**src/rtl/pci_target_ctrl.sv**
```systemverilog
// PCI target controller: claims memory read/write cycles aimed at a 16-byte
// window at DEV_BASE and serves them from four 32-bit registers. Bursts walk
// the registers in order, wrapping from reg[3] back to reg[0].
module pci_target_ctrl #(
  parameter logic [31:0] DEV_BASE = 32'h0000_1000
) (
  input  logic        clk,
  input  logic        rst,
  input  logic        FRAME,
  input  logic        IRDY,
  input  logic [31:0] AD_in,
  input  logic [3:0]  CBE,
  output logic [31:0] AD_out,
  output logic        AD_oe,
  output logic        DEVSEL,
  output logic        TRDY,
  output logic        data_c,
  output logic [2:0]  xfer_cnt
);

  localparam logic [3:0] CMD_MEM_READ  = 4'b0110;
  localparam logic [3:0] CMD_MEM_WRITE = 4'b0111;

  typedef enum logic [2:0] {
    IDLE,
    CLAIM,
    DATA,
    TURN,
    BUSY
  } state_t;

  state_t      state;
  state_t      next_state;

  logic [31:0] regs [4];
  logic [1:0]  idx;
  logic [1:0]  idx_inc;
  logic [3:0]  cmd;

  logic        addr_hit;
  logic        abandon;
  logic        complete;
  logic        is_read;

  // Address decode, bus qualifiers and the next register index.
  always_comb begin
    addr_hit = (AD_in[31:4] == DEV_BASE[31:4]) &&
               ((CBE == CMD_MEM_READ) || (CBE == CMD_MEM_WRITE));
    // Master gave up: neither a frame nor a ready data phase is pending.
    abandon  = FRAME && IRDY;
    complete = (state == DATA) && !IRDY;
    is_read  = (cmd == CMD_MEM_READ);
    idx_inc  = idx + 2'd1;
  end

  // Next-state decode for the bus protocol FSM.
  always_comb begin
    // NOTE: every always_comb output gets a default first so that no path
    // through the case statement can leave it unassigned and infer a latch.
    next_state = state;
    unique case (state)
      IDLE: begin
        if (!FRAME) begin
          next_state = addr_hit ? CLAIM : BUSY;
        end
      end
      CLAIM: begin
        next_state = abandon ? TURN : DATA;
      end
      DATA: begin
        if (complete) begin
          next_state = FRAME ? TURN : DATA;
        end else if (abandon) begin
          next_state = TURN;
        end
      end
      TURN: begin
        next_state = IDLE;
      end
      BUSY: begin
        if (abandon) begin
          next_state = IDLE;
        end
      end
      default: begin
        next_state = IDLE;
      end
    endcase
  end

  // State register; reset wins over any bus activity in the same cycle.
  always_ff @(posedge clk) begin
    // NOTE: sequential state is written with non-blocking assignments so all
    // flops sample pre-edge values regardless of statement order.
    if (rst) begin
      state <= IDLE;
    end else begin
      state <= next_state;
    end
  end

  // Bus handshake outputs, registered from the state being entered so they
  // line up with the state register rather than trailing it by a cycle.
  always_ff @(posedge clk) begin
    if (rst) begin
      DEVSEL <= 1'b1;
      TRDY   <= 1'b1;
      AD_oe  <= 1'b0;
      data_c <= 1'b0;
    end else begin
      DEVSEL <= !((next_state == CLAIM) || (next_state == DATA));
      TRDY   <= !(next_state == DATA);
      // cmd is already latched whenever DATA is being entered.
      AD_oe  <= (next_state == DATA) && is_read;
      data_c <= (next_state == CLAIM);
    end
  end

  // Address-phase capture, data-phase index and completed-phase counter.
  always_ff @(posedge clk) begin
    if (rst) begin
      idx      <= 2'd0;
      cmd      <= 4'd0;
      xfer_cnt <= 3'd0;
    end else begin
      if ((state == IDLE) && !FRAME) begin
        idx <= AD_in[3:2];
        cmd <= CBE;
      end else if (complete) begin
        idx <= idx_inc;
      end

      if ((state == IDLE) && (next_state == CLAIM)) begin
        xfer_cnt <= 3'd0;
      end else if (complete && (xfer_cnt != 3'd7)) begin
        xfer_cnt <= xfer_cnt + 3'd1;
      end
    end
  end

  // Read data: prefetch the addressed register as DATA is entered, then the
  // following register after each completed phase; holds over wait states.
  always_ff @(posedge clk) begin
    if (rst) begin
      AD_out <= 32'd0;
    end else if (is_read) begin
      if ((state == CLAIM) && (next_state == DATA)) begin
        AD_out <= regs[idx];
      end else if (complete) begin
        AD_out <= regs[idx_inc];
      end
    end
  end

  // Register file with per-byte write enables (CBE is active low).
  always_ff @(posedge clk) begin
    // NOTE: this small register file is reset because software must read
    // zeros after reset; larger memories would normally be left unreset.
    if (rst) begin
      for (int r = 0; r < 4; r++) begin
        regs[r] <= 32'd0;
      end
    end else if (complete && (cmd == CMD_MEM_WRITE)) begin
      for (int b = 0; b < 4; b++) begin
        if (!CBE[b]) begin
          regs[idx][8*b +: 8] <= AD_in[8*b +: 8];
        end
      end
    end
  end

endmodule

```
**config.mk**
```make
export PLATFORM = asap7
export DESIGN_NAME = pci_target_ctrl
export DESIGN_NICKNAME = d
export VERILOG_FILES = /design/src/rtl/pci_target_ctrl.sv
export SDC_FILE = /design/constraint.sdc
export NUM_CORES = 1
export LEC_CHECK = 0
export BUFFER_PORTS_ARGS = -buffer_cell BUFx2_ASAP7_75t_R
export CAP_MARGIN = 10
export CORE_ASPECT_RATIO = 1.5
export CORE_MARGIN = 2
export CORE_UTILIZATION = 50
export CORNER = TC
export DETAILED_ROUTE_END_ITERATION = 8
export PLACE_DENSITY = 0.7
export SLEW_MARGIN = 20
export SYNTH_ARGS = -nofsm -noshare
export SYNTH_HDL_FRONTEND = slang
export SYNTH_SLANG_ARGS = --single-unit
export TNS_END_PERCENT = 20
```
**constraint.sdc**
```tcl
# times in ps, capacitances in fF
create_clock -name clk -period 501 [get_ports clk]
set_input_delay 100.2 -clock clk [delete_from_list [all_inputs] [get_ports clk]]
set_output_delay 100.2 -clock clk [all_outputs]
set_load 10 [all_outputs]
```
==> impl_metrics.py, run 1 <==
metrics = {
    "outcome": {
        "status": "completed",
    },
    "floorplanning": {
        "die_width_um": 17.44,
        "initial_core_util": 0.5085,
        "coreArea_sq_um": 266.5,
        "ios": 79,
        "num_rows": 74,
        "dieArea_sq_um": 421.4,
        "die_h_um": 24.16,
    },
    "route": {
        "drtIter0Drc": 285,
        "drc": 0,
        "drtAntennaViolNets": 0,
        "vias": 10190,
        "drt_wl_total_um": 3196,
        "vias_per_cell": 7.929,
        "first_pass_iters": 4,
        "post_drt_wl_per_cell_um": 2.487,
    },
    "worst_setup_path": {
        "critPathBufInv": 2,
        "path_class": "reg -> reg",
        "critPathRequiredTime_ps": 581,
        "crit_chain": "INVx2 -> OR4x1 -> AOI21x1 -> NOR2x1 -> BUFx3 -> AO32x1",
        "reg2reg_depth": 6,
        "start_kind": "register",
        "end_kind": "register",
        "critPathArrivalTime_ps": 459,
        "r2r-start": "state[0]",
        "crit_start": "state[0]",
        "max_stage_delay_ps": 80,
        "cp_top_family": "simple AND/OR/NAND/NOR gates",
        "crit_slowest_cell": "OR4x1",
        "critPathMaxFanout": 20,
        "rrSetupSlack_ps": 122,
        "worstSetupPathDepth": 6,
        "crit_end": "AD_out[24]",
        "r2r-end": "AD_out[24]",
    },
    "synth": {
        "async_reset_ff_frac": 0,
        "syn_nets": 1141,
        "yosysTopAreaCell": "DFFHQNx1",
        "yosysSeqAreaShare": 0.3830,
        "yosys_warnings": 1,
        "synth_top_area_frac": 0.3830,
        "yosys_most_used_dff": "DFFHQNx1",
        "avgSynthCellArea_sq_um": 0.1231,
        "netlist_top_cells_area": "DFFHQNx1 38%, OA211x2 12%, NAND2x1 8.8%, INVx1 5.0%, OR3x1 5.0%",
        "synth-seq-cells": 178,
        "netlist_area_sq_um": 135.5,
        "yosysUniqueCellTypes": 31,
        "synthCells": 1101,
    },
    "timing": {
        "finalCritPeriodShare": 0.7561,
        "fin_skew_ps": 5.928,
        "rsz0062_at_grt": "false",
        "worst_pin_slew_ps": 226.9,
        "fmax_mhz": 2640,
        "fin_tns_setup_ps": 0,
        "setup_viol": 0,
        "hold_viol": 0,
        "fin_crit_ps": 378.8,
        "relSlewSlack": 0.2909,
        "final_max_slew_viol_count": 0,
    },
    "place": {
        "hpwl_um": 2060,
        "io_buffer_count": 78,
        "postPlaceCellArea_sq_um": 140.2,
        "gp_congestion": 0.5521,
        "dp_cells": 1253,
    },
    "cts": {
        "ctsResizeCount": 0,
        "clk_latency_ps": 89,
        "htree_num_levels": 4,
        "cts.clk_slew.worst_paths_ps": 18,
        "max-clock-path-buffers": 2,
        "cts-root-buf": "BUFx4",
        "clock_sinks": 178,
        "cts_buffers": 17,
        "holdBufCountCts": 0,
        "cts_tree": "done",
        "postCtsSetupBuffers": 0,
    },
    "cells_and_area": {
        "fin_area_sq_um": 145.8,
        "multi_input_area_sq_um": 69.72,
        "regArea_sq_um": 51.96,
        "drive_above_1_share": 0.3078,
        "area_growth_pct": 7.628,
        "antennaDiodeCount": 0,
        "num-fill-cells": 1480,
        "layout.nets": 1164,
        "final_cells": 1285,
    },
    "global_route": {
        "overflow": 0,
        "grt_pass1_vias": 9078,
        "grt_use_total": 0.09109,
        "grt_pass1_wl_um": 4870,
        "grt_max_degree": 62,
    },
    "job": {
        "max_cap_viol_count": 0,
    },
    "pwr": {
        "ir_drop_v": 0.002578,
        "p_leak_nw": 143.2,
        "p_per_area_nw_per_um2": 6069,
    },
    "hold_path": {
        "hp-class": "in -> reg",
    },
}
-- layout make-up --
type / count / area share
flip-flops and latches: 178 / 0.3563
repair buffers: 92 / 0.04899
well taps: 148 / 0.02959
clock buffers: 28 / 0.03659
inverters: 159 / 0.04819
multi-input cells: 676 / 0.4781
clock inverters: 4 / 0.002299
-- sequential cells by signal (all words and copies together) (netlist names), named ones only --
register and cells:
data_c 1, DEVSEL 1, idx 2, state 3
cmd 4, AD_oe 1, TRDY 1, regs 128
AD_out 32, xfer_cnt 3
-- stage by stage --
step                      power, mW  utilization  hold slack, ps  setup WS, ps
after floorplan              0.5037            -           65.41         168.3
after global placement       0.5200       0.5260           63.12         79.60
after detailed placement     0.5203       0.5260           63.41         73.05
after CTS                    0.8859       0.5473           32.60         130.1
after global routing         0.9016       0.5473           30.98         111.8
final                        0.8851       0.5473           35.89         122.2
-- worst reg2reg max path: stages (launching register included) --
cell and delay (ps):
DFFHQNx1 78, INVx2 21, OR4x1 80, AOI21x1 34, NOR2x1 47, BUFx3 61
AO32x1 52
-- worst min-delay path by stage --
stage                           from    endpoint  slack, ps  depth (start not counted)
final                       AD_in[1]  regs[0][1]         36                          2
after global routing        AD_in[1]  regs[3][1]         31                          2
after CTS                   AD_in[1]  regs[1][1]         33                          3
after detailed placement   AD_out[3]   AD_out[3]         63                          2
after global placement    AD_out[14]  AD_out[14]         63                          2
after floorplan           regs[2][6]  regs[2][6]         65                          2
-- per-layer routing --
metal | global-route usage | vias up | wire length [um]
M4 | 0.02094 | 68 | 303
M2 | 0.1976 | 5581 | 1150
M5 | 0.02912 | 0 | 102
M7 | 0 | - | 0
M6 | 0 | 0 | 0
M1 | - | 3932 | -
M3 | 0.1930 | 608 | 1638
-- cell usage in the layout, fill, tap and decap left out, drive strengths merged --
cell / count
AND2: 12
AND3: 51
AND4: 8
AND5: 3
AO21: 31
AO22: 59
AO32: 40
AOI21: 7
BUF: 120
DFFHQN: 178
INV: 163
NAND2: 137
NOR2: 18
NOR3: 1
OA21: 27
OA211: 138
OAI21: 29
OR2: 11
OR3: 77
OR4: 18
OR5: 7
XNOR2: 2
-- report_power, final --
| part | internal [mW] | leakage [nW] | total (mW) | switching (mW) |
|---|---|---|---|---|
| clock network | 0.220 | 8.21 | 0.378 | 0.159 |
| logic | 0.0322 | 95.8 | 0.0793 | 0.0470 |
| registers | 0.423 | 39.2 | 0.427 | 0.00400 |
| total | 0.675 | 143 | 0.885 | 0.210 |
-- Yosys cell counts (all sizes together) (27+ instances only) --
cell	number
AND3	51
AO21	31
AO22	59
AO32	40
BUF	88
DFFHQN	178
INV	159
NAND2	137
OA21	27
OA211	138
OAI21	29
OR3	77
-- cell families after synthesis --
logic type | synth area share
xor+xnor | 0.002367
flops | 0.3830
compound gates | 0.2846
simple gates | 0.2276
buf+inv | 0.1024
(Power assumes the default switching activity.)
==> run 2, diff against run 1 <==
--- a/config.mk
+++ b/config.mk
@@ -5,6 +5,7 @@
 export SDC_FILE = /design/constraint.sdc
 export NUM_CORES = 1
 export LEC_CHECK = 0
+export ABC_AREA = 1
 export BUFFER_PORTS_ARGS = -buffer_cell BUFx2_ASAP7_75t_R
 export CAP_MARGIN = 10
 export CORE_ASPECT_RATIO = 1.5
@@ -12,7 +13,7 @@
 export CORE_UTILIZATION = 50
 export CORNER = TC
 export DETAILED_ROUTE_END_ITERATION = 8
-export PLACE_DENSITY = 0.7
+export PLACE_DENSITY = 0.72
 export SLEW_MARGIN = 20
 export SYNTH_ARGS = -nofsm -noshare
 export SYNTH_HDL_FRONTEND = slang
==> constraint.sdc (replaced) <==
# times in ps, capacitances in fF
create_clock -name clk -period 343 [get_ports clk]
set_input_delay 68.6 -clock clk [delete_from_list [all_inputs] [get_ports clk]]
set_output_delay 68.6 -clock clk [all_outputs]
set_load 10 [all_outputs]
==> run 2 against run 1 <==
  * Synthesized area is 14% higher
  * Largest cell class unchanged
  * Global-route usage is 0.58 points lower
  * Critical endpoint is now regs[0][23]
  * Synthesized cell count is 12% higher
==> impl_metrics.py, run 2 <==
metrics = {
    "outcome": {
        "status": "completed",
    },
    "floorplanning": {
        "num_rows": 79,
        "die_width_um": 18.36,
        "coreArea_sq_um": 304.1,
        "initial_core_util": 0.5083,
        "ios": 79,
        "dieArea_sq_um": 468.7,
        "die_h_um": 25.53,
    },
    "worst_setup_path": {
        "rrSetupSlack_ps": 4,
        "cp_top_family": "simple AND/OR/NAND/NOR gates",
        "crit_chain": "NAND3x2 -> NOR2x2 -> NAND3x2 -> BUFx6f -> BUFx5 -> NOR2x1 -> NAND3x1 -> OAI21x1",
        "r2r-start": "state[2]",
        "max_stage_delay_ps": 76,
        "crit_top_cell": "NAND3x2",
        "path_class": "reg -> reg",
        "crit_start": "state[2]",
        "end_kind": "register",
        "crit_slowest_cell": "DFFHQNx2",
        "critPathRequiredTime_ps": 414,
        "critPathArrivalTime_ps": 409,
        "reg2reg_depth": 8,
        "critPathBufInv": 2,
        "start_kind": "register",
        "worstSetupPathDepth": 8,
        "critPathMaxFanout": 28,
        "r2r-end": "regs[0][23]",
    },
    "timing": {
        "fmax_mhz": 2952,
        "fin_skew_ps": 11.31,
        "final_max_slew_viol_count": 0,
        "worst_pin_slew_ps": 197.6,
        "setup_viol": 0,
        "fin_crit_ps": 338.7,
        "hold_viol": 0,
        "finalCritPeriodShare": 0.9875,
        "worst_hold_slack_ps": 11.07,
        "relSlewSlack": 0.3825,
        "rsz0062_at_grt": "true",
    },
    "route": {
        "first_pass_iters": 4,
        "drtAntennaViolNets": 0,
        "drc": 0,
        "post_drt_wl_per_cell_um": 2.251,
        "vias_per_cell": 7.257,
        "drtIter0Drc": 184,
        "drt_wl_total_um": 3279,
        "vias": 10570,
    },
    "cells_and_area": {
        "drive_above_1_share": 0.1986,
        "regMostFlops": "regs",
        "largest_reg_flops": 128,
        "mostFrequentLayoutCell": "DFFHQNx1",
        "fin_area_sq_um": 171.4,
        "layout.nets": 1327,
        "final_cell_mix": "176 x DFFHQNx1, 169 x OAI21x1, 150 x AO21x1, 139 x NOR2x1, 108 x INVx1",
        "top_regs": "regs: 128 flops, AD_out: 32 flops, cmd: 4 flops",
        "antennaDiodeCount": 0,
        "area_growth_pct": 10.90,
    },
    "pwr": {
        "finalPower_mw": 1.572,
        "ir_drop_v": 0.004802,
        "p_per_area_nw_per_um2": 9168,
        "p_leak_nw": 161.3,
    },
    "place": {
        "postPlaceCellArea_sq_um": 162.9,
        "gp_congestion": 0.5483,
        "hpwl_um": 2463,
        "io_buffer_count": 78,
    },
    "synth": {
        "avgSynthCellArea_sq_um": 0.1259,
        "synthCells": 1228,
        "yosysSeqAreaShare": 0.3358,
        "netlist_area_sq_um": 154.6,
        "yosysMostFrequentCell": "DFFHQNx1",
        "yosysUniqueCellTypes": 31,
        "synth_top_area_frac": 0.3358,
        "async_reset_ff_frac": 0,
        "yosys-top-cells-count": "178 x DFFHQNx1, 169 x OAI21x1, 150 x AO21x1, 145 x NOR2x1, 110 x INVx1",
        "netlist_top_cells_area": "DFFHQNx1 34%, OAI21x1 13%, AO21x1 8.5%, NOR2x1 8.2%, NAND2x1 5.2%",
        "yosys_warnings": 1,
        "yosys_most_used_dff": "DFFHQNx1",
        "yosysTopAreaCell": "DFFHQNx1",
        "syn_nets": 1268,
        "synth-seq-cells": 178,
    },
    "cts": {
        "holdBufCountCts": 0,
        "clock_sinks": 178,
        "clk_latency_ps": 85,
        "max-clock-path-buffers": 2,
        "cts-root-buf": "BUFx8",
        "cts_tree": "done",
        "cts.clk_slew.worst_paths_ps": 13,
        "htree_num_levels": 4,
        "cts_buffers": 17,
    },
    "job": {
        "max_cap_viol_count": 0,
    },
    "global_route": {
        "grt_use_total": 0.08533,
        "overflow": 0,
        "grt_max_degree": 65,
        "grt_pass1_vias": 9719,
        "grt_pass1_wl_um": 5111,
    },
    "hold_path": {
        "hold_depth": 3,
        "min_from": "AD_in[1]",
        "whs_endpoint": "regs[1][1]",
        "hp-class": "in -> reg",
    },
}
[run 2: cell types whose count changed after synthesis, sizes merged, moves of 26 or more]
cell | before | now
NAND3 | 0 | 35
NAND2 | 137 | 101
AND3 | 51 | 6
NOR2 | 18 | 152
NOR3 | 1 | 32
OA211 | 138 | 6
INV | 159 | 116
OR3 | 77 | 17
OAI21 | 29 | 169
AO22 | 59 | 2
AO32 | 40 | 0
AOI22 | 0 | 26
AND2 | 12 | 38
AO21 | 31 | 150
[run 2: repair_timing]
| action | 4_1_cts | 5_1_grt |
|---|---|---|
| setup buffers | 0 | 1 |
| setup endpoints to repair | 18 | 38 |
| gates resized for setup | 7 | 4 |
[run 2: kinds of logic (layout without fill, tap and decap cells)]
logic type             count (synthesis)  in the layout  share of synthesized area
flip-flops                           178            178                     0.3358
XOR/XNOR                               1              1                   0.001038
buffers and inverters                211            282                    0.08386
AO/OA/AOI/OAI                        404            404                     0.2893
AND/OR/NAND/NOR                      434            434                     0.2900
[run 2: worst max path at each step]
stage / slack (ps) / to
floorplan: 6 / regs[3][31]
global placement: -8 / regs[0][30]
detailed placement: -14 / regs[0][27]
CTS: 4 / regs[0][23]
global route: -3 / regs[0][22]
finish: 4 / regs[0][23]
[run 2: through the flow]
stage / cells / util / TNS [ps] / setup WS (ps)
after detailed placement: 1425 / 0.5358 / -155.8 / -14.34
final: 1457 / 0.5637 / 0 / 4.277
after floorplan: 1228 / - / 0 / 5.688
after global placement: 1425 / 0.5358 / -60.84 / -8.029
after global routing: 1457 / 0.5637 / -5.899 / -3.324
after CTS: 1456 / 0.5630 / 0 / 4.473
[run 2: final cells by class]
| type | count | area, sq um |
|---|---|---|
| Multi-Input combinational cell | 839 | 90.05 |
| Clock inverter | 3 | 0.2187 |
| Clock buffer | 28 | 7.757 |
| Fill cell | 1598 | 132.7 |
| Sequential cell | 178 | 51.93 |
| Timing Repair Buffer | 135 | 11.66 |
| Tap cell | 158 | 4.607 |
| Inverter | 116 | 5.190 |
[run 2: metal layers]
metal,routed length (um),GRT usage
M5,50,0.01519
M3,1772,0.1931
M6,0,0
M7,0,0
M4,303,0.02826
M2,1154,0.1735
[run 2: worst reg2reg max path, stage delays in order, from the launching register on]
cell and delay, ps:
DFFHQNx2 76, NAND3x2 33, NOR2x2 32, NAND3x2 33, BUFx6f 26, BUFx5 44, NOR2x1 44, NAND3x1 26
OAI21x1 14
[run 2: power breakdown]
| part | internal (mW) | switching [mW] |
|---|---|---|
| clock network | 0.479 | 0.254 |
| registers | 0.623 | 0.00326 |
| logic | 0.0761 | 0.136 |
==> run 3, diff against run 2 <==
--- a/config.mk
+++ b/config.mk
@@ -5,7 +5,6 @@
 export SDC_FILE = /design/constraint.sdc
 export NUM_CORES = 1
 export LEC_CHECK = 0
-export ABC_AREA = 1
 export BUFFER_PORTS_ARGS = -buffer_cell BUFx2_ASAP7_75t_R
 export CAP_MARGIN = 10
 export CORE_ASPECT_RATIO = 1.5
@@ -13,7 +12,7 @@
 export CORE_UTILIZATION = 50
 export CORNER = TC
 export DETAILED_ROUTE_END_ITERATION = 8
-export PLACE_DENSITY = 0.72
+export PLACE_DENSITY = 0.73
 export SLEW_MARGIN = 20
 export SYNTH_ARGS = -nofsm -noshare
 export SYNTH_HDL_FRONTEND = slang
==> run 3 against run 2 <==
  * Critical path type unchanged
  * Clock power decreased by 6.7%
  * Global-route usage increased by 0.74 points
  * Hold slack got worse by 5.6 ps
  * Clock-buffer cell count unchanged
  * Final cell count decreased by 11%
  * Largest power group unchanged
  * Flip-flop and latch count unchanged
  * Via count decreased by 1.7%
  * Setup slack improved by 5.2 ps
==> impl_metrics.py, run 3 (synthesis results as in run 1) <==
metrics = {
    "hold_path": {
        "hold_depth": 2,
        "hp-class": "in -> reg",
        "min_from": "AD_in[0]",
        "whs_endpoint": "regs[0][0]",
    },
    "cells_and_area": {
        "mostFrequentLayoutCell": "DFFHQNx1",
        "top_regs": "regs: 128 flops, AD_out: 32 flops, cmd: 4 flops",
        "drive_above_1_share": 0.3162,
        "antennaDiodeCount": 0,
        "largest_reg_flops": 128,
        "final_cell_mix": "176 x DFFHQNx1, 155 x INVx1, 138 x OA211x2, 137 x NAND2x1, 80 x BUFx2",
        "regMostFlops": "regs",
        "area_growth_pct": 10.06,
        "layout.nets": 1178,
        "final_cells": 1299,
    },
    "timing": {
        "fin_crit_ps": 333.6,
        "fmax_mhz": 2998,
        "finalCritPeriodShare": 0.9725,
        "worst_pin_slew_ps": 188.5,
        "worst_slack_ps": 9.442,
        "fin_tns_setup_ps": 0,
        "rsz0062_at_grt": "false",
        "fin_skew_ps": 6.666,
        "final_max_slew_viol_count": 0,
        "relSlewSlack": 0.4110,
        "setup_viol": 0,
        "hold_viol": 0,
    },
    "global_route": {
        "overflow": 0,
        "grt_pass1_wl_um": 4915,
        "grt_use_total": 0.09272,
        "grt_pass1_vias": 9270,
        "grt_max_degree": 85,
    },
    "cts": {
        "htree_num_levels": 4,
        "clock_sinks": 178,
        "holdBufCountCts": 0,
        "cts.clk_slew.worst_paths_ps": 18,
        "ctsResizeCount": 0,
        "cts_tree": "done",
        "cts-root-buf": "BUFx4",
        "cts_buffers": 17,
        "postCtsSetupBuffers": 0,
        "clk_latency_ps": 88,
        "max-clock-path-buffers": 2,
    },
    "worst_setup_path": {
        "rrSetupSlack_ps": 9,
        "path_class": "reg -> reg",
        "critPathRequiredTime_ps": 416,
        "end_kind": "register",
        "critPathArrivalTime_ps": 407,
        "r2r-end": "regs[0][14]",
        "start_kind": "register",
        "reg2reg_depth": 5,
        "critPathMaxFanout": 15,
        "r2r-start": "state[0]",
    },
    "job": {
        "max_cap_viol_count": 0,
    },
    "pwr": {
        "combPwrFrac": 0.085,
        "clkPwrFrac": 0.479,
        "switching_share": 0.2211,
        "power_frac_seq": 0.435,
        "p_int_mw": 1.111,
        "p_leak_nw": 150.0,
        "ir_drop_v": 0.003509,
        "power.switching_mw": 0.3153,
        "p_per_area_nw_per_um2": 9563,
    },
    "floorplanning": {
        "die_h_um": 24.16,
        "die_width_um": 17.44,
        "initial_core_util": 0.5085,
        "ios": 79,
        "num_rows": 74,
        "dieArea_sq_um": 421.4,
        "coreArea_sq_um": 266.5,
    },
    "outcome": {
        "status": "completed",
    },
    "route": {
        "vias": 10390,
        "first_pass_iters": 4,
        "drtAntennaViolNets": 0,
        "drt_wl_total_um": 3262,
        "post_drt_wl_per_cell_um": 2.511,
        "vias_per_cell": 8.001,
        "drtIter0Drc": 268,
        "drc": 0,
    },
    "place": {
        "dp_cells": 1266,
        "io_buffer_count": 78,
        "gp_congestion": 0.5584,
        "dp_worst_setup_slack_ps": 13.63,
        "hpwl_um": 2060,
    },
}
==> run 3: cell count changes in the layout (fill, tap and decap cells not counted), moves of 31 or more <==
cell,before,now
OAI21x1,169,29
OA211x2,6,138
NOR2x1,139,17
AO21x1,150,31
OR3x1,17,77
INVx1,108,155
NAND2x1,92,137
AND3x1,6,50
AO32x1,0,40
NAND3x1,33,0
NOR3x1,32,1
==> run 3: cell type report <==
cell class | count | area (sq um)
clock buffers | 28 | 7.028
clock inverters | 4 | 0.3208
fillers | 1437 | 117.4
inverters | 159 | 7.028
multi-input cells | 676 | 69.72
flip-flops and latches | 178 | 51.96
well taps | 148 | 4.316
repair buffers | 106 | 8.763
==> run 3: worst max-delay path by stage <==
| stage | depth (start not counted) | end | startpoint | slack, ps |
|---|---|---|---|---|
| finish | 5 | regs[0][14] | state[0] | 9 |
| global route | 5 | regs[0][23] | state[0] | 2 |
| CTS | 5 | regs[0][14] | state[0] | 15 |
| detailed placement | 7 | regs[1][11] | rst | 14 |
| floorplan | 6 | regs[0][0] | rst | 42 |
| global placement | 7 | regs[1][12] | rst | 16 |
==> run 3: critical path: stages, from the launching register on <==
cell and delay (ps):
DFFHQNx1 77, INVx2 19, OR4x1 76, OR4x2 69, AOI21x1 42, AO22x2 32
==> run 3: per-stage QoR <==
stage	total power [mW]	hold WS (ps)	util	cell area (sq um)
after floorplan	0.7357	65.41	-	135.5
after global placement	0.7612	63.01	0.5318	141.7
after detailed placement	0.7619	63.66	0.5318	141.7
after CTS	1.428	2.626	0.5594	149.1
after global routing	1.452	0.5225	0.5596	149.1
final	1.426	5.465	0.5596	149.1
==> run 3: power by group through the flow <==
stage	clock network, mW	logic, mW	registers [mW]
3_5_place_dp	0	0.119	0.642
4_1_cts	0.687	0.120	0.621
3_3_place_gp	0	0.119	0.642
2_1_floorplan	0	0.0941	0.642
6_report	0.684	0.122	0.621
5_1_grt	0.706	0.126	0.619
==> run 3: per-layer routing <==
layer	wire, um	vias up	global-route usage
M7	0	-	0
M5	96	0	0.02337
M4	328	85	0.02578
M6	0	0	0
M2	1146	5688	0.1995
M3	1690	660	0.1990
M1	-	3960	-
